The PDK used here is ASAP7 with modified .lib files: the timing, capacitance and power values were changed, while the .lef, .gds and wire RC files are unchanged. All results below are for the modified .lib, and differ from what the original PDK gives.

<file path="config.mk">
export PLATFORM = asap7
export DESIGN_NAME = ext_uart_tx
export DESIGN_NICKNAME = d
export VERILOG_FILES = /design/src/rtl/ext_uart_tx.sv
export SDC_FILE = /design/constraint.sdc
export NUM_CORES = 1
export LEC_CHECK = 0
export BUFFER_PORTS_ARGS = -buffer_cell BUFx3_ASAP7_75t_R
export CORE_MARGIN = 2.5
export CORE_UTILIZATION = 25
export CORNER = WC
export CTS_BUF_LIST = BUFx8_ASAP7_75t_R BUFx16f_ASAP7_75t_R
export DETAILED_ROUTE_END_ITERATION = 10
export MAX_ROUTING_LAYER = M5
export PLACE_DENSITY = 0.4
export SYNTH_ARGS = -nofsm -noshare
export SYNTH_HDL_FRONTEND = slang
export SYNTH_SLANG_ARGS = --single-unit
export WC_NLDM_LIB_FILES = /design/modified/asap7sc7p5t_AO_RVT_SS_nldm_211120.lib /design/modified/asap7sc7p5t_INVBUF_RVT_SS_nldm_220122.lib /design/modified/asap7sc7p5t_OA_RVT_SS_nldm_211120.lib /design/modified/asap7sc7p5t_SIMPLE_RVT_SS_nldm_211120.lib /design/modified/asap7sc7p5t_SEQ_RVT_SS_nldm_220123.lib
</file>
<file path="constraint.sdc">
# times in ps, capacitances in fF
create_clock -name i_clk -period 640 [get_ports i_clk]
set_input_delay 32 -clock i_clk [delete_from_list [all_inputs] [get_ports i_clk]]
set_output_delay 32 -clock i_clk [all_outputs]
set_load 5 [all_outputs]
</file>
<file path="src/rtl/ext_uart_tx.sv">
// Write-only 8N1 UART transmitter on the SoC external byte bus.
// Bytes written to TXDATA are queued in a FIFO; a full FIFO back-pressures the bus.
`timescale 1ns/1ps
module ext_uart_tx #(
    parameter int          DEPTH       = 16,
    parameter int          AW          = 4,
    parameter logic [15:0] DEFAULT_DIV = 16'd416
) (
    input  logic          i_clk,
    input  logic          i_rst,
    input  logic [15:0]   i_ext_addr,
    input  logic [7:0]    i_ext_data,
    input  logic          i_ext_wstrb,
    input  logic          i_ext_valid,
    output logic          o_ext_ready,
    output logic          o_uart_tx,
    output logic          o_busy,
    output logic [AW:0]   o_fifo_level
);

    typedef enum logic [1:0] {
        ST_IDLE  = 2'd0,
        ST_START = 2'd1,
        ST_DATA  = 2'd2,
        ST_STOP  = 2'd3
    } state_t;

    logic [7:0]  mem_r [DEPTH];
    logic [AW:0] wr_ptr_r;
    logic [AW:0] rd_ptr_r;
    logic [AW:0] level_s;
    logic [7:0]  rdata_s;
    logic        full_s;
    logic        empty_s;
    logic        push_s;
    logic        pop_s;

    logic        seen_r;
    logic        ready_s;
    logic        accept_s;
    logic        txdata_sel_s;
    logic        unused_addr_s;
    logic [15:0] div_r;

    state_t      state_r;
    state_t      state_next_s;
    logic [15:0] cnt_r;
    logic [15:0] cnt_next_s;
    logic [15:0] wdiv_r;
    logic [15:0] wdiv_next_s;
    logic [7:0]  shift_r;
    logic [7:0]  shift_next_s;
    logic [2:0]  bit_r;
    logic [2:0]  bit_next_s;
    logic        tx_r;
    logic        tx_next_s;

    assign level_s       = wr_ptr_r - rd_ptr_r;
    assign full_s        = (level_s == (AW+1)'(DEPTH));
    assign empty_s       = (level_s == '0);
    assign rdata_s       = mem_r[rd_ptr_r[AW-1:0]];
    assign unused_addr_s = ^i_ext_addr[15:4];

    // Only a TXDATA write into a full FIFO stalls; a pop in the same cycle is not considered.
    assign txdata_sel_s = (i_ext_addr[3:0] == 4'h0);
    assign ready_s      = ~(i_ext_valid & i_ext_wstrb & txdata_sel_s & full_s);
    assign accept_s     = i_ext_valid & ready_s & ~seen_r;
    assign push_s       = accept_s & i_ext_wstrb & txdata_sel_s;

    // Seen flag: a request held valid over several cycles is accepted once.
    always_ff @(posedge i_clk) begin
        if (i_rst) begin
            seen_r <= 1'b0;
        end else if (!i_ext_valid) begin
            seen_r <= 1'b0;
        end else if (accept_s) begin
            seen_r <= 1'b1;
        end
    end

    // Divisor register, written one byte at a time.
    always_ff @(posedge i_clk) begin
        if (i_rst) begin
            div_r <= DEFAULT_DIV;
        end else if (accept_s && i_ext_wstrb && (i_ext_addr[3:0] == 4'h4)) begin
            div_r[7:0] <= i_ext_data;
        end else if (accept_s && i_ext_wstrb && (i_ext_addr[3:0] == 4'h5)) begin
            div_r[15:8] <= i_ext_data;
        end
    end

    // FIFO pointers; one extra bit distinguishes full from empty.
    always_ff @(posedge i_clk) begin
        if (i_rst) begin
            wr_ptr_r <= '0;
            rd_ptr_r <= '0;
        end else begin
            if (push_s) begin
                wr_ptr_r <= wr_ptr_r + {{AW{1'b0}}, 1'b1};
            end
            if (pop_s) begin
                rd_ptr_r <= rd_ptr_r + {{AW{1'b0}}, 1'b1};
            end
        end
    end

    // FIFO storage.
    always_ff @(posedge i_clk) begin
        if (push_s) begin
            mem_r[wr_ptr_r[AW-1:0]] <= i_ext_data;
        end
    end

    // Transmit state registers.
    always_ff @(posedge i_clk) begin
        if (i_rst) begin
            state_r <= ST_IDLE;
            cnt_r   <= 16'd0;
            wdiv_r  <= DEFAULT_DIV;
            shift_r <= 8'd0;
            bit_r   <= 3'd0;
            tx_r    <= 1'b1;
        end else begin
            state_r <= state_next_s;
            cnt_r   <= cnt_next_s;
            wdiv_r  <= wdiv_next_s;
            shift_r <= shift_next_s;
            bit_r   <= bit_next_s;
            tx_r    <= tx_next_s;
        end
    end

    // Next-state logic; each non-idle state lasts wdiv+1 clocks.
    always_comb begin
        state_next_s = state_r;
        cnt_next_s   = cnt_r;
        wdiv_next_s  = wdiv_r;
        shift_next_s = shift_r;
        bit_next_s   = bit_r;
        pop_s        = 1'b0;
        case (state_r)
            ST_IDLE: begin
                if (!empty_s) begin
                    pop_s        = 1'b1;
                    shift_next_s = rdata_s;
                    wdiv_next_s  = div_r;
                    cnt_next_s   = div_r;
                    state_next_s = ST_START;
                end else begin
                    cnt_next_s = cnt_r;
                end
            end
            ST_START: begin
                if (cnt_r == 16'd0) begin
                    state_next_s = ST_DATA;
                    bit_next_s   = 3'd0;
                    cnt_next_s   = wdiv_r;
                end else begin
                    cnt_next_s = cnt_r - 16'd1;
                end
            end
            ST_DATA: begin
                if (cnt_r == 16'd0) begin
                    shift_next_s = {1'b0, shift_r[7:1]};
                    cnt_next_s   = wdiv_r;
                    if (bit_r == 3'd7) begin
                        state_next_s = ST_STOP;
                    end else begin
                        bit_next_s = bit_r + 3'd1;
                    end
                end else begin
                    cnt_next_s = cnt_r - 16'd1;
                end
            end
            ST_STOP: begin
                if (cnt_r == 16'd0) begin
                    if (!empty_s) begin
                        pop_s        = 1'b1;
                        shift_next_s = rdata_s;
                        wdiv_next_s  = div_r;
                        cnt_next_s   = div_r;
                        state_next_s = ST_START;
                    end else begin
                        state_next_s = ST_IDLE;
                    end
                end else begin
                    cnt_next_s = cnt_r - 16'd1;
                end
            end
            default: begin
                state_next_s = ST_IDLE;
            end
        endcase

        // Line level follows the state being entered so the output stays registered.
        case (state_next_s)
            ST_START: tx_next_s = 1'b0;
            ST_DATA:  tx_next_s = shift_next_s[0];
            default:  tx_next_s = 1'b1;
        endcase
    end

    assign o_ext_ready  = ready_s;
    assign o_uart_tx    = tx_r;
    assign o_busy       = (state_r != ST_IDLE) | ~empty_s;
    assign o_fifo_level = level_s;

endmodule
</file>
<file path="asap7_excerpts/config.mk">
# From asap7/config.mk (excerpt)
# The design's config.mk overrides what is set with ?=.
export DONT_USE_CELLS          = *x1p*_ASAP7* *xp*_ASAP7*
export DONT_USE_CELLS          += SDF* ICG*
export IO_PLACER_H             ?= M4
export IO_PLACER_V             ?= M5
export PLACE_DENSITY ?= 0.60
export MIN_ROUTING_LAYER       ?= M2
export MIN_CLK_ROUTING_LAYER   ?= M4
export MAX_ROUTING_LAYER       ?= M7
</file>
<file path="asap7_excerpts/tech.lef">
# From asap7/lef/asap7_tech_1x_201209.lef (excerpt)
LAYER M1
  TYPE ROUTING ;
  DIRECTION VERTICAL ;
  PITCH 0.036 ;
  WIDTH 0.018 ;
END M1
LAYER M2
  TYPE ROUTING ;
  DIRECTION HORIZONTAL ;
  WIDTH 0.018 ;
  PITCH 0.045 0.036 ;
END M2
LAYER M3
  TYPE ROUTING ;
  DIRECTION VERTICAL ;
  PITCH 0.036 ;
  WIDTH 0.018 ;
END M3
LAYER M4
  TYPE ROUTING ;
  DIRECTION HORIZONTAL ;
  PITCH 0.048 ;
  WIDTH 0.024 ;
END M4
LAYER M5
  TYPE ROUTING ;
  DIRECTION VERTICAL ;
  PITCH 0.048 ;
  WIDTH 0.024 ;
END M5
LAYER M6
  TYPE ROUTING ;
  DIRECTION HORIZONTAL ;
  PITCH 0.064 ;
  WIDTH 0.032 ;
END M6
LAYER M7
  TYPE ROUTING ;
  DIRECTION VERTICAL ;
  PITCH 0.064 ;
  WIDTH 0.032 ;
  TYPE ROUTING ;
  DIRECTION VERTICAL ;
END M7
# From asap7/lef/asap7sc7p5t_28_R_1x_220121a.lef (excerpt)
SITE asap7sc7p5t
  CLASS CORE ;
  SIZE 0.054 BY 0.270 ;
END asap7sc7p5t
</file>
<file path="asap7_excerpts/setRC.tcl">
# From asap7/setRC.tcl (excerpt)
# kohm/um and fF/um, for estimates until the routed wires are extracted.
set_layer_rc -layer M2 -resistance 4.62311E-02 -capacitance 1.84542E-01
set_layer_rc -layer M3 -resistance 3.63251E-02 -capacitance 1.53955E-01
set_layer_rc -layer M4 -resistance 2.03083E-02 -capacitance 1.89434E-01
set_layer_rc -layer M5 -resistance 1.93005E-02 -capacitance 1.71593E-01
set_layer_rc -layer M6 -resistance 1.18619E-02 -capacitance 1.76146E-01
set_layer_rc -layer M7 -resistance 1.25311E-02 -capacitance 1.47030E-01
set_wire_rc -signal -resistance 3.23151E-02 -capacitance 1.73323E-01
set_wire_rc -clock -resistance 5.13971E-02 -capacitance 1.44549E-01
</file>
<file path="asap7_excerpts/modified/cells.lib">
/* modified .lib (not the original values) */
/* An excerpt, not the whole library; the values are the modified ones that the flow read. Cells:
   for some kinds of gate, the type with the most instances after synthesis of the first run. Some
   cells of the worst setup path after synthesis of the first run are included. Some of that path's
   arcs have their delay table, with only the index points near the path's slews and loads. Of an
   arc's conditions, only those that set its delay on the path are kept. The other tables are
   samples, cut to their first index points. All files have the units and conditions of the first.
   Other cells, attributes and tables are omitted. */
/* /design/modified/asap7sc7p5t_AO_RVT_SS_nldm_211120.lib (modified) */
library (asap7sc7p5t_AO_RVT_SS_nldm_211120) {
  delay_model : table_lookup;
  capacitive_load_unit (1,ff);
  leakage_power_unit : "1pW";
  time_unit : "1ps";
  voltage_unit : "1V";
  nom_voltage : 0.63;
  lu_table_template (delay_template_7x7_x1) {
    variable_1 : input_net_transition;
    variable_2 : total_output_net_capacitance;
  }
  cell (AO21x1_ASAP7_75t_R) {
    area : 0.08748;
    leakage_power () {
      value : 797.785;
    }
    pin (Y) {
      direction : output;
      function : "(A1 * A2) + (B)";
      timing () {
        related_pin : "A2";
        timing_sense : positive_unate;
        timing_type : combinational;
        cell_fall (delay_template_7x7_x1) {
          index_1 ("10, 20, 40");
          index_2 ("0.72, 1.44");
          values ( \
            "24.7451, 28.5513", \
            "27.1422, 30.9393", \
            "31.9153, 35.6622" \
          );
        }
      }
    }
    pin (A1) {
      direction : input;
      capacitance : 0.545376;
      rise_capacitance : 0.545376;
      fall_capacitance : 0.537484;
    }
    pin (A2) {
      direction : input;
      capacitance : 0.559947;
      rise_capacitance : 0.559695;
      fall_capacitance : 0.559947;
    }
    pin (B) {
      direction : input;
      capacitance : 0.560889;
      rise_capacitance : 0.556861;
      fall_capacitance : 0.560889;
    }
  }
}
/* /design/modified/asap7sc7p5t_INVBUF_RVT_SS_nldm_220122.lib (modified) */
library (asap7sc7p5t_INVBUF_RVT_SS_nldm_211120) {
  lu_table_template (delay_template_7x7_x1) {
    variable_1 : input_net_transition;
    variable_2 : total_output_net_capacitance;
  }
  cell (BUFx2_ASAP7_75t_R) {
    area : 0.0729;
    leakage_power () {
      value : 1452.14;
    }
    pin (Y) {
      direction : output;
      function : "A";
      timing () {
        related_pin : "A";
        timing_sense : positive_unate;
        timing_type : combinational;
        cell_fall (delay_template_7x7_x1) {
          index_1 ("40, 80");
          index_2 ("5.76, 11.52");
          values ( \
            "46.7377, 59.5107", \
            "57.1581, 70.135" \
          );
        }
      }
    }
    pin (A) {
      direction : input;
      capacitance : 0.53689;
      rise_capacitance : 0.53689;
      fall_capacitance : 0.536757;
    }
  }
  cell (INVx1_ASAP7_75t_R) {
    area : 0.04374;
    leakage_power () {
      value : 297.006;
    }
    pin (Y) {
      direction : output;
      function : "!A";
      timing () {
        related_pin : "A";
        timing_sense : negative_unate;
        timing_type : combinational;
        cell_rise (delay_template_7x7_x1) {
          index_1 ("5, 10, 20");
          index_2 ("0.72, 1.44, 2.88");
          values ( \
            "6.85586, 10.0901, 16.4763", \
            "8.0768, 11.3333, 17.7269", \
            "10.4949, 13.8199, 20.2278" \
          );
        }
      }
    }
    pin (A) {
      direction : input;
      capacitance : 0.654006;
      rise_capacitance : 0.654006;
      fall_capacitance : 0.653267;
    }
  }
}
/* /design/modified/asap7sc7p5t_OA_RVT_SS_nldm_211120.lib (modified) */
library (asap7sc7p5t_OA_RVT_SS_nldm_211120) {
  lu_table_template (delay_template_7x7_x1) {
    variable_1 : input_net_transition;
    variable_2 : total_output_net_capacitance;
  }
  power_lut_template (power_template_7x7_x1) {
    variable_1 : input_transition_time;
    variable_2 : total_output_net_capacitance;
  }
  cell (OA21x2_ASAP7_75t_R) {
    area : 0.10206;
    leakage_power () {
      value : 1048.19;
    }
    pin (Y) {
      direction : output;
      function : "(A1 * B) + (A2 * B)";
      timing () {
        related_pin : "B";
        timing_sense : positive_unate;
        timing_type : combinational;
        when : "(A1 * !A2)";
        cell_fall (delay_template_7x7_x1) {
          index_1 ("20, 40, 80");
          index_2 ("1.44, 2.88");
          values ( \
            "32.507, 37.3124", \
            "39.9306, 44.7815", \
            "50.8556, 55.9995" \
          );
        }
      }
      internal_power () {
        related_pin : "B";
        when : "(!A1 * A2)";
        rise_power (power_template_7x7_x1) {
          index_1 ("5, 10");
          index_2 ("1.44, 2.88, 5.76");
          values ( \
            "0.104617, 0.109213, 0.113495", \
            "0.103153, 0.107587, 0.111943" \
          );
        }
      }
    }
    pin (A1) {
      direction : input;
      capacitance : 0.713077;
      rise_capacitance : 0.70658;
      fall_capacitance : 0.713077;
    }
    pin (A2) {
      direction : input;
      capacitance : 0.754664;
      rise_capacitance : 0.754664;
      fall_capacitance : 0.753582;
    }
    pin (B) {
      direction : input;
      capacitance : 0.738935;
      rise_capacitance : 0.738935;
      fall_capacitance : 0.73051;
    }
  }
}
/* /design/modified/asap7sc7p5t_SIMPLE_RVT_SS_nldm_211120.lib (modified) */
library (asap7sc7p5t_SIMPLE_RVT_SS_nldm_211120) {
  lu_table_template (delay_template_7x7_x1) {
    variable_1 : input_net_transition;
    variable_2 : total_output_net_capacitance;
  }
  power_lut_template (power_template_7x7_x1) {
    variable_1 : input_transition_time;
    variable_2 : total_output_net_capacitance;
  }
  cell (AND2x2_ASAP7_75t_R) {
    area : 0.08748;
    pin (Y) {
      direction : output;
      function : "(A * B)";
      timing () {
        related_pin : "B";
        timing_sense : positive_unate;
        timing_type : combinational;
        cell_fall (delay_template_7x7_x1) {
          index_1 ("10, 20, 40");
          index_2 ("1.44, 2.88");
          values ( \
            "31.9414, 36.9268", \
            "35.7311, 40.714", \
            "43.3644, 48.256" \
          );
        }
      }
    }
    pin (A) {
      direction : input;
      capacitance : 0.59517;
      rise_capacitance : 0.59517;
      fall_capacitance : 0.581415;
    }
    pin (B) {
      direction : input;
      capacitance : 0.652216;
      rise_capacitance : 0.651551;
      fall_capacitance : 0.652216;
    }
  }
  cell (AND3x1_ASAP7_75t_R) {
    area : 0.08748;
    leakage_power () {
      value : 844.368;
    }
    pin (Y) {
      direction : output;
      function : "(A * B * C)";
    }
    pin (A) {
      direction : input;
      capacitance : 0.729728;
      rise_capacitance : 0.727571;
      fall_capacitance : 0.729728;
    }
    pin (B) {
      direction : input;
      capacitance : 0.679807;
      rise_capacitance : 0.679807;
      fall_capacitance : 0.667639;
    }
    pin (C) {
      direction : input;
      capacitance : 0.678756;
      rise_capacitance : 0.678756;
      fall_capacitance : 0.664237;
    }
  }
  cell (FAx1_ASAP7_75t_R) {
    area : 0.20412;
    leakage_power () {
      value : 1552;
    }
    pin (CON) {
      direction : output;
      function : "(!A * !B) + (!A * !CI) + (!B * !CI)";
      timing () {
        related_pin : "CI";
        timing_sense : negative_unate;
        timing_type : combinational;
        when : "(!A * B)";
        cell_rise (delay_template_7x7_x1) {
          index_1 ("10, 20");
          index_2 ("2.88, 5.76, 11.52");
          values ( \
            "54.5202, 89.6192, 159.389", \
            "57.1832, 92.2421, 162.022" \
          );
        }
      }
    }
    pin (SN) {
      direction : output;
      function : "(A * B * !CI) + (A * !B * CI) + (!A * B * CI) + (!A * !B * !CI)";
    }
    pin (A) {
      direction : input;
      capacitance : 1.51328;
      rise_capacitance : 1.51328;
      fall_capacitance : 1.51031;
    }
    pin (B) {
      direction : input;
      capacitance : 1.65579;
      rise_capacitance : 1.65488;
      fall_capacitance : 1.65579;
    }
    pin (CI) {
      direction : input;
      capacitance : 1.25649;
      rise_capacitance : 1.25235;
      fall_capacitance : 1.25649;
    }
  }
  cell (NAND2x1_ASAP7_75t_R) {
    area : 0.08748;
    leakage_power () {
      value : 407.96;
    }
    pin (Y) {
      direction : output;
      function : "(!A) + (!B)";
      timing () {
        related_pin : "A";
        timing_sense : negative_unate;
        timing_type : combinational;
        cell_rise (delay_template_7x7_x1) {
          index_1 ("5, 10, 20");
          index_2 ("0.72, 1.44, 2.88");
          values ( \
            "11.6241, 15.3099, 22.5263", \
            "12.9009, 16.6184, 23.8647", \
            "15.6481, 19.343, 26.5896" \
          );
        }
      }
      internal_power () {
        related_pin : "B";
        rise_power (power_template_7x7_x1) {
          index_1 ("5, 10, 20");
          index_2 ("0.72, 1.44");
          values ( \
            "0.0851587, 0.0878224", \
            "0.0816613, 0.0849965", \
            "0.0789454, 0.0807444" \
          );
        }
      }
    }
    pin (A) {
      direction : input;
      capacitance : 1.29486;
      rise_capacitance : 1.29486;
      fall_capacitance : 1.24939;
    }
    pin (B) {
      direction : input;
      capacitance : 1.29422;
      rise_capacitance : 1.29409;
      fall_capacitance : 1.29422;
    }
  }
  cell (NOR2x1_ASAP7_75t_R) {
    area : 0.08748;
    leakage_power () {
      value : 676.265;
    }
    pin (Y) {
      direction : output;
      function : "(!A * !B)";
    }
    pin (A) {
      direction : input;
      capacitance : 1.01542;
      rise_capacitance : 0.986139;
      fall_capacitance : 1.01542;
    }
    pin (B) {
      direction : input;
      capacitance : 1.03211;
      rise_capacitance : 1.03211;
      fall_capacitance : 1.03025;
    }
  }
  cell (NOR3x1_ASAP7_75t_R) {
    area : 0.16038;
    pin (Y) {
      direction : output;
      function : "(!A * !B * !C)";
      timing () {
        related_pin : "B";
        timing_sense : negative_unate;
        timing_type : combinational;
        cell_fall (delay_template_7x7_x1) {
          index_1 ("20, 40, 80, 160");
          index_2 ("1.44, 2.88, 5.76, 11.52");
          values ( \
            "23.2629, 30.4807, 44.7168, 72.6991", \
            "30.6084, 38.2149, 52.3979, 80.2559", \
            "42.0527, 51.9829, 67.6754, 95.5569", \
            "58.5274, 71.9754, 93.5565, 126.854" \
          );
        }
      }
    }
    pin (A) {
      direction : input;
      capacitance : 1.33558;
      rise_capacitance : 1.33558;
      fall_capacitance : 1.33051;
    }
    pin (B) {
      direction : input;
      capacitance : 1.29465;
      rise_capacitance : 1.25583;
      fall_capacitance : 1.29465;
    }
    pin (C) {
      direction : input;
      capacitance : 1.24592;
      rise_capacitance : 1.1995;
      fall_capacitance : 1.24592;
    }
  }
  cell (OR3x1_ASAP7_75t_R) {
    area : 0.08748;
    leakage_power () {
      value : 829.201;
    }
    pin (Y) {
      direction : output;
      function : "(A) + (B) + (C)";
    }
    pin (A) {
      direction : input;
      capacitance : 0.505245;
      rise_capacitance : 0.505245;
      fall_capacitance : 0.504564;
    }
    pin (B) {
      direction : input;
      capacitance : 0.470031;
      rise_capacitance : 0.463964;
      fall_capacitance : 0.470031;
    }
    pin (C) {
      direction : input;
      capacitance : 0.47051;
      rise_capacitance : 0.462291;
      fall_capacitance : 0.47051;
    }
  }
  cell (OR5x2_ASAP7_75t_R) {
    area : 0.13122;
    pin (Y) {
      direction : output;
      function : "(A) + (B) + (C) + (D) + (E)";
      timing () {
        related_pin : "E";
        timing_sense : positive_unate;
        timing_type : combinational;
        cell_fall (delay_template_7x7_x1) {
          index_1 ("20, 40, 80");
          index_2 ("1.44, 2.88");
          values ( \
            "72.7297, 79.3262", \
            "75.25, 81.8546", \
            "79.3919, 85.9961" \
          );
        }
      }
    }
    pin (A) {
      direction : input;
      capacitance : 0.443788;
      rise_capacitance : 0.443788;
      fall_capacitance : 0.437332;
    }
    pin (B) {
      direction : input;
      capacitance : 0.397507;
      rise_capacitance : 0.394222;
      fall_capacitance : 0.397507;
    }
    pin (C) {
      direction : input;
      capacitance : 0.395987;
      rise_capacitance : 0.390848;
      fall_capacitance : 0.395987;
    }
    pin (D) {
      direction : input;
      capacitance : 0.398144;
      rise_capacitance : 0.391235;
      fall_capacitance : 0.398144;
    }
    pin (E) {
      direction : input;
      capacitance : 0.432879;
      rise_capacitance : 0.423788;
      fall_capacitance : 0.432879;
    }
  }
  cell (XNOR2x2_ASAP7_75t_R) {
    area : 0.16038;
    leakage_power () {
      value : 1213.59;
    }
    pin (Y) {
      direction : output;
      function : "(A * B) + (!A * !B)";
      timing () {
        related_pin : "B";
        timing_sense : positive_unate;
        timing_type : combinational;
        when : "A";
        cell_rise (delay_template_7x7_x1) {
          index_1 ("20, 40");
          index_2 ("5.76, 11.52, 23.04");
          values ( \
            "46.2668, 62.847, 95.1902", \
            "52.234, 68.8019, 101.158" \
          );
        }
      }
    }
    pin (A) {
      direction : input;
      capacitance : 0.902191;
      rise_capacitance : 0.901377;
      fall_capacitance : 0.902191;
    }
    pin (B) {
      direction : input;
      capacitance : 0.858791;
      rise_capacitance : 0.858791;
      fall_capacitance : 0.773648;
    }
  }
}
/* /design/modified/asap7sc7p5t_SEQ_RVT_SS_nldm_220123.lib (modified) */
library (asap7sc7p5t_SEQ_RVT_SS_nldm_220123) {
  lu_table_template (delay_template_7x7) {
    variable_1 : input_net_transition;
    variable_2 : total_output_net_capacitance;
  }
  power_lut_template (passive_power_template_7x1) {
    variable_1 : input_transition_time;
  }
  cell (DFFHQNx1_ASAP7_75t_R) {
    area : 0.2916;
    leakage_power () {
      value : 1605.6;
    }
    pin (QN) {
      direction : output;
      function : "IQN";
      timing () {
        related_pin : "CLK";
        timing_sense : non_unate;
        timing_type : rising_edge;
        cell_fall (delay_template_7x7) {
          index_1 ("5, 10");
          index_2 ("2.88, 5.76");
          values ( \
            "96.6525, 117.025", \
            "98.6017, 118.98" \
          );
        }
      }
    }
    pin (CLK) {
      direction : input;
      capacitance : 0.535966;
      rise_capacitance : 0.53588;
      fall_capacitance : 0.535966;
      internal_power () {
        when : "(!D * !QN)";
        fall_power (passive_power_template_7x1) {
          index_1 ("5, 10, 20");
          values ( \
            "0.252729, 0.251551, 0.249257" \
          );
        }
      }
    }
    pin (D) {
      direction : input;
      capacitance : 0.629671;
      rise_capacitance : 0.629671;
      fall_capacitance : 0.622388;
    }
    ff (IQN,IQNN) {
      clocked_on : "CLK";
      next_state : "!D";
    }
  }
}
</file>
The following results are with the modified .lib, not the original.
### Use of the excerpt's cells after synthesis of the first run

Instances and area:

| cell type | count | total area (sq um) |
|---|---|---|
| NAND2x1 | 228 | 19.945 |
| DFFHQNx1 | 205 | 59.778 |
| OA21x2 | 150 | 15.309 |
| INVx1 | 108 | 4.724 |
| BUFx2 | 57 | 4.155 |
| OR3x1 | 46 | 4.024 |
| NOR2x1 | 36 | 3.149 |
| AO21x1 | 31 | 2.712 |
| AND3x1 | 28 | 2.449 |
| AND2x2 | 19 | 1.662 |
| XNOR2x2 | 9 | 1.443 |
| NOR3x1 | 3 | 0.481 |
| OR5x2 | 2 | 0.262 |
| FAx1 | 1 | 0.204 |
| types not in the excerpt (30) | 238 | 29.320 |
| total | 1,161 | 149.620 |

### Worst setup path after synthesis of the first run, arc by arc

Ideal clock, no wire load.

| launch | value |
|---|---|
| kind | register -> register |
| clock arrival at the launching flip-flop | 0.0 ps |

Arcs:

| cell type | arc | edges | slew at the input (ps) | fanout | output load (fF) | arc delay (ps) |
|---|---|---|---|---|---|---|
| DFFHQNx1 | CLK -> QN | rise -> fall | 0.0 | 5 | 3.69 | 100.5 |
| BUFx2 | A -> Y | fall -> fall | 66.9 | 10 | 5.86 | 54.0 |
| AND2x2 | B -> Y | fall -> fall | 33.2 | 1 | 1.26 | 40.1 |
| FAx1 | CI -> CON | fall -> rise | 15.6 | 4 | 3.34 | 61.6 |
| XNOR2x1 | B -> Y | rise -> rise | 121.3 | 1 | 0.86 | 44.1 |
| XNOR2x2 | B -> Y | rise -> rise | 32.5 | 3 | 6.65 | 52.6 |
| NOR3x1 | B -> Y | rise -> fall | 48.0 | 3 | 3.01 | 41.6 |
| OA21x2 | B -> Y | fall -> fall | 45.5 | 4 | 2.44 | 44.8 |
| AO21x1 | A2 -> Y | fall -> fall | 24.6 | 1 | 0.62 | 27.7 |
| BUFx3 | A -> Y | fall -> fall | 12.2 | 8 | 5.42 | 31.7 |
| OR5x2 | E -> Y | fall -> fall | 22.6 | 2 | 1.56 | 73.6 |
| XOR2x2 | B -> Y | fall -> rise | 27.1 | 1 | 0.65 | 45.6 |
| AND2x2 | B -> Y | rise -> rise | 12.9 | 1 | 0.63 | 29.0 |

| end of the path | value |
|---|---|
| data arrival time | 646.9 ps |
| required time | 609.4 ps |
| setup slack | -37.5 ps |

The following results are with the modified .lib, not the original.
==> results.json, run 1 <==
{
  "fin_crit_ps": 613,
  "core_sq_um": 587,
  "setup_violations": 0,
  "tightest_slew_ps": 201,
  "required_ps": 723,
  "reg2reg_from": "rd_ptr_r[0]",
  "num-fill-cells": 2614,
  "dieArea_sq_um": 868,
  "n_antenna_cell": 0,
  "numCtsBuffers": 15,
  "drc": 0,
  "avgSynthCellArea_sq_um": 0.129,
  "drt-total-wl_microns": 3360,
  "fmax_ghz": 1.63,
  "path_max_fanout": 19,
  "post-route-period-util": 0.958,
  "crit_path_start": "rd_ptr_r[0]",
  "cellLeakagePower_nw": 1060,
  "hold_start": "i_ext_addr[0]",
  "layout_common_cells": "NAND2x1 (228), DFFHQNx1 (203), OA21x2 (150), INVx1 (109), OA211x2 (97)",
  "die_y_microns": 29.5,
  "dr.pass1.iters": 4,
  "overflow": 0,
  "start_kind": "flip-flop",
  "grt_max_degree": 45,
  "final_common_cell": "NAND2x1",
  "track_usage": 0.0596,
  "die_w_microns": 29.5,
  "fin_area_sq_um": 158,
  "clk_pin_slew_worst_paths_ps": 21,
  "dp_hpwl_microns": 2250,
  "syn_area_sq_um": 150,
  "synth_nets": 1190,
  "layout-drive-gt1-share": 0.374,
  "cts_root_buf": "BUFx8",
  "finalNetCount": 1194,
  "drv_cap": 0,
  "syn_inst": 1161,
  "grt_pass1_vias": 8688,
  "grtUsagem4": 0.00810,
  "whs_ps": 7.48,
  "synthArstFlopShare": 0,
  "hold_path_class": "primary input to flip-flop",
  "p_total_mw": 0.930,
  "io-pin-count": 36,
  "grt_use_m2": 0.110,
  "cts_max_level": 1,
  "clk_path_buf_depth": 3,
  "rows": 89,
  "fin_skew_ps": 10.6,
  "slew_headroom": 0.373,
  "hold_viol": 0,
  "vias": 9660,
  "path_class": "flip-flop to flip-flop",
  "drt_iter0_markers": 151,
  "rsz0062_at_grt": "no",
  "seq_area_frac_synth": 0.400,
  "start_util": 0.255,
  "area_growth_pct": 5.46,
  "io_buffer_count": 23,
  "placed_cell_area_sq_um": 152,
  "busiest_layer": "M2",
  "yosysWarnings": 1,
  "synth.distinct_cells": 44,
  "clock_latency_ps": 106,
  "slew_violations": 0,
  "globalRoutem3Util": 0.0950,
  "synth_ff_type": "DFFHQNx1",
  "cts_tree": "built",
  "routed_via_density": 7.17,
  "peakVddDrop_mv": 1.88,
  "wl_per_cell_microns": 2.49,
  "synth-seq-cells": 205,
  "setup_tns_ps": 0,
  "clock_sinks": 205,
  "ant_nets": 0,
  "globalplace.congestion": 0.577,
  "cp_data_arrival_time_ps": 696,
  "end_kind": "flip-flop",
  "status": "complete, no violations",
  "cellPowerDensity_nw_per_um2": 5890,
  "grt_first_pass_wirelength_microns": 5050
}
==> registers in the layout, summed over array words and instances (netlist names), named ones only <==
register,flops
mem_r,128
shift_r,8
o_uart_tx,1
div_r,16
state_r,2
wdiv_r,16
cnt_r,16
bit_r,3
seen_r,1
rd_ptr_r,5
wr_ptr_r,5
==> metrics by stage <==
step	setup WS, ps	cells	util
3_5_place_dp	10.1	1312	0.258
5_1_grt	1.67	1348	0.269
3_3_place_gp	10.0	1312	0.258
4_1_cts	5.68	1347	0.269
2_1_floorplan	-26.0	1161	-
6_report	26.7	1348	0.269
==> worst max-delay path, stage by stage, from the launching register on <==
cell,delay (ps)
DFFHQNx1,86
INVx1,22
AND2x4,35
FAx1,37
BUFx3,37
OA21x2,32
OA211x2,56
OR5x1,34
OAI21x1,19
BUFx6f,36
OR5x2,80
BUFx5,53
NAND2x1,20
OA21x2,36
==> final cells by class <==
type | instances | area [sq um] | share of cell area
Tap cell | 178 | 5.19 | 0.0329
Sequential cell | 205 | 59.8 | 0.379
Inverter | 111 | 5.00 | 0.0317
Multi-Input combinational cell | 746 | 75.1 | 0.476
Clock buffer | 16 | 4.69 | 0.0298
Timing Repair Buffer | 86 | 7.57 | 0.0480
Clock inverter | 6 | 0.365 | 0.00231
==> worst paths after layout <==
path | endpoint | slack, ps | cells past startpoint
max reg2reg | mem_r[15][3] | 27 | 13
min | div_r[7] | 7 | 4
max | mem_r[15][3] | 27 | 13
min reg2reg | cnt_r[10] | 94 | 2
==> synth_stat cells (2+ instances only) <==
cell	instances	area [sq um]
AND2x2	19	1.66
AND3x1	28	2.45
AND4x1	5	0.510
AND5x1	2	0.233
AO21x1	31	2.71
AO221x1	2	0.292
AOI21x1	12	1.40
BUFx12f	5	1.31
BUFx2	57	4.16
BUFx3	15	1.31
BUFx4f	4	0.467
BUFx6f	17	2.48
DFFHQNx1	205	59.8
INVx1	108	4.72
NAND2x1	228	19.9
NOR2x1	36	3.15
NOR3x1	3	0.481
OA211x2	97	11.3
OA21x2	150	15.3
OA222x2	8	1.40
OA22x2	5	0.729
OAI21x1	8	0.933
OAI22x1	3	0.437
OR2x2	16	1.40
OR3x1	46	4.02
OR4x1	8	0.816
OR4x2	2	0.233
OR5x1	8	0.933
OR5x2	2	0.262
XNOR2x2	9	1.44
XOR2x2	9	1.44
==> logic make-up after synthesis <==
kind of cell / Yosys count / synth area share
simple gates: 405 / 0.243
xor+xnor: 19 / 0.0205
flops: 205 / 0.400
fa+ha+maj: 2 / 0.00224
buf+inv: 210 / 0.100
compound gates: 320 / 0.235
==> power by group <==
part | switching (mW) | internal, mW | total (mW)
registers | 0.0264 | 0.196 | 0.223
logic | 0.308 | 0.183 | 0.491
clock network | 0.122 | 0.0930 | 0.215
total | 0.457 | 0.472 | 0.930
==> routing by layer <==
metal	routed length, microns	part of all wire
M2	1520	0.45
M6	0	0
M7	0	0
M3	1660	0.49
M5	62	0.018
M4	125	0.037
==> what timing repair did <==
item / 4_1_cts / 5_1_grt
endpoints found under the hold margin: 49 / 0
endpoints found under the setup margin: 0 / 137
setup buffers: 0 / 1
resized for setup: 0 / 4
hold buffers: 13 / 0
No activity file was read; power rests on OpenSTA's default activity.
==> inputs of run 2 (changes only) <==
--- a/config.mk
+++ b/config.mk
@@ -10,9 +10,12 @@
 export CORE_UTILIZATION = 25
 export CORNER = WC
 export CTS_BUF_LIST = BUFx8_ASAP7_75t_R BUFx16f_ASAP7_75t_R
+export CTS_CLUSTER_DIAMETER = 20
 export DETAILED_ROUTE_END_ITERATION = 10
 export MAX_ROUTING_LAYER = M5
 export PLACE_DENSITY = 0.4
+export RECOVER_POWER = 100
+export SLEW_MARGIN = 20
 export SYNTH_ARGS = -nofsm -noshare
 export SYNTH_HDL_FRONTEND = slang
 export SYNTH_SLANG_ARGS = --single-unit
The following results are with the modified .lib, not the original.
==> results.json, run 2 (synthesis gave the netlist of run 1 again) <==
{
  "route.m4.wl_microns": 120,
  "drc": 0,
  "track_usage": 0.0596,
  "cp_data_arrival_time_ps": 692,
  "drv_cap": 0,
  "min_to": "div_r[7]",
  "io-pin-count": 36,
  "setup_violations": 0,
  "path_class": "flip-flop to flip-flop",
  "io_buffer_count": 23,
  "final_common_cell": "NAND2x1",
  "fin_cells": 1348,
  "fin_skew_ps": 10.6,
  "core_sq_um": 587,
  "fin_area_sq_um": 158,
  "slew_violations": 0,
  "clock_latency_ps": 106,
  "grt_max_degree": 45,
  "placed_cell_area_sq_um": 152,
  "p_sw_frac": 0.492,
  "die_w_microns": 29.5,
  "rr_worst_depth": 12,
  "vias": 9628,
  "end_kind": "flip-flop",
  "p_sw_mw": 0.457,
  "drt_iter0_markers": 149,
  "hold-path-cell-count": 4,
  "wl_per_cell_microns": 2.49,
  "grt_first_pass_wirelength_microns": 5050,
  "fmax_ghz": 1.63,
  "rsz0062_at_grt": "no",
  "wl_m2_microns": 1520,
  "combPwrFrac": 0.527,
  "setup_tns_ps": 0,
  "post-route-period-util": 0.960,
  "cts_root_buf": "BUFx8",
  "start_kind": "flip-flop",
  "required_ps": 718,
  "cts_max_level": 1,
  "clk_path_buf_depth": 3,
  "grt_pass1_vias": 8688,
  "drt-total-wl_microns": 3360,
  "ant_nets": 0,
  "area_growth_pct": 5.30,
  "rrSetupSlack_ps": 26,
  "clockPowerShare": 0.233,
  "clock_sinks": 205,
  "path_max_fanout": 19,
  "peakVddDrop_mv": 1.88,
  "dr.pass1.iters": 4,
  "overflow": 0,
  "cts_tree": "built",
  "hold_path_class": "primary input to flip-flop",
  "routed_via_density": 7.14,
  "die_y_microns": 29.5,
  "start_util": 0.255,
  "rows": 89,
  "post-place-ws_ps": 10.1,
  "worst_slack_ps": 25.9,
  "post-place-cells": 1312,
  "layout-drive-gt1-share": 0.372,
  "p_int_mw": 0.470,
  "hold_start": "i_ext_addr[0]",
  "slew_headroom": 0.370,
  "cellPowerDensity_nw_per_um2": 5890,
  "power.share.sequential": 0.240,
  "tightest_slew_ps": 202,
  "dieArea_sq_um": 868,
  "largest_register_ffs": 128,
  "hold_viol": 0,
  "fin_crit_ps": 614,
  "numCtsBuffers": 15,
  "finalNetCount": 1194,
  "n_antenna_cell": 0,
  "layout_common_cells": "NAND2x1 (228), DFFHQNx1 (203), OA21x2 (150), INVx1 (109), OA211x2 (97)",
  "num-fill-cells": 2614,
  "dp_hpwl_microns": 2250,
  "m3WireLength_microns": 1650,
  "status": "complete, no violations",
  "globalplace.congestion": 0.577,
  "cellLeakagePower_nw": 1050,
  "r2r_end": "mem_r[10][6]",
  "clk_pin_slew_worst_paths_ps": 21,
  "reg2reg_from": "rd_ptr_r[0]"
}
==> run 2: metal layers <==
layer  global-route usage  part of all wire
M4                0.00810             0.036
M3                 0.0950              0.49
M2                  0.110              0.45
M5                0.00772             0.019
M6                      -                 0
M7                      -                 0
==> run 2: area by class of cell <==
type	count	area (sq um)	area share
clock buffers	16	4.69	0.0298
clock inverters	6	0.365	0.00231
multi-input cells	746	75.1	0.477
well taps	178	5.19	0.0329
inverters	111	5.00	0.0317
repair buffers	86	7.36	0.0467
flip-flops and latches	205	59.8	0.380
==> run 2: power by group through the flow <==
| stage | clock, mW | combinational, mW | sequential (mW) |
|---|---|---|---|
| floorplan | 0 | 0.423 | 0.222 |
| detailed placement | 0 | 0.492 | 0.229 |
| global placement | 0 | 0.493 | 0.229 |
| finish | 0.216 | 0.489 | 0.223 |
| CTS | 0.221 | 0.495 | 0.224 |
| global route | 0.230 | 0.518 | 0.225 |
==> run 2: metrics by stage <==
| step | power [mW] | hold WS [ps] | utilization |
|---|---|---|---|
| 2_1_floorplan | 0.645 | 44.9 | - |
| 5_1_grt | 0.973 | 3.19 | 0.269 |
| 3_5_place_dp | 0.721 | 71.1 | 0.258 |
| 3_3_place_gp | 0.722 | 71.6 | 0.258 |
| 4_1_cts | 0.940 | 0.942 | 0.269 |
| 6_report | 0.928 | 6.86 | 0.269 |
==> run 2: worst max-delay path, stage by stage, from the launching register on <==
cell and delay, ps:
DFFHQNx1 86, INVx1 22, AND2x4 35, FAx1 37, BUFx2 43, XNOR2x1 29
XNOR2x2 61, OR5x1 64, OAI21x1 25, BUFx6f 35, OR5x1 30, BUFx3 56
OA21x2 54
==> run 2: worst max-delay path by stage <==
stage / startpoint / end / depth (start not counted)
2_1_floorplan: wr_ptr_r[0] / rd_ptr_r[4] / 12
3_3_place_gp: rd_ptr_r[0] / wdiv_r[4] / 13
3_5_place_dp: rd_ptr_r[0] / mem_r[10][6] / 12
4_1_cts: rd_ptr_r[0] / wdiv_r[4] / 13
5_1_grt: rd_ptr_r[0] / mem_r[11][2] / 12
6_report: rd_ptr_r[0] / mem_r[10][6] / 12
==> run 2: repair_timing <==
item | 4_1_cts | 5_1_grt
hold endpoints to repair | 49 | 0
setup buffers | 0 | 1
setup endpoints to repair | 0 | 137
resized for setup | 0 | 4
hold buffers | 13 | 0
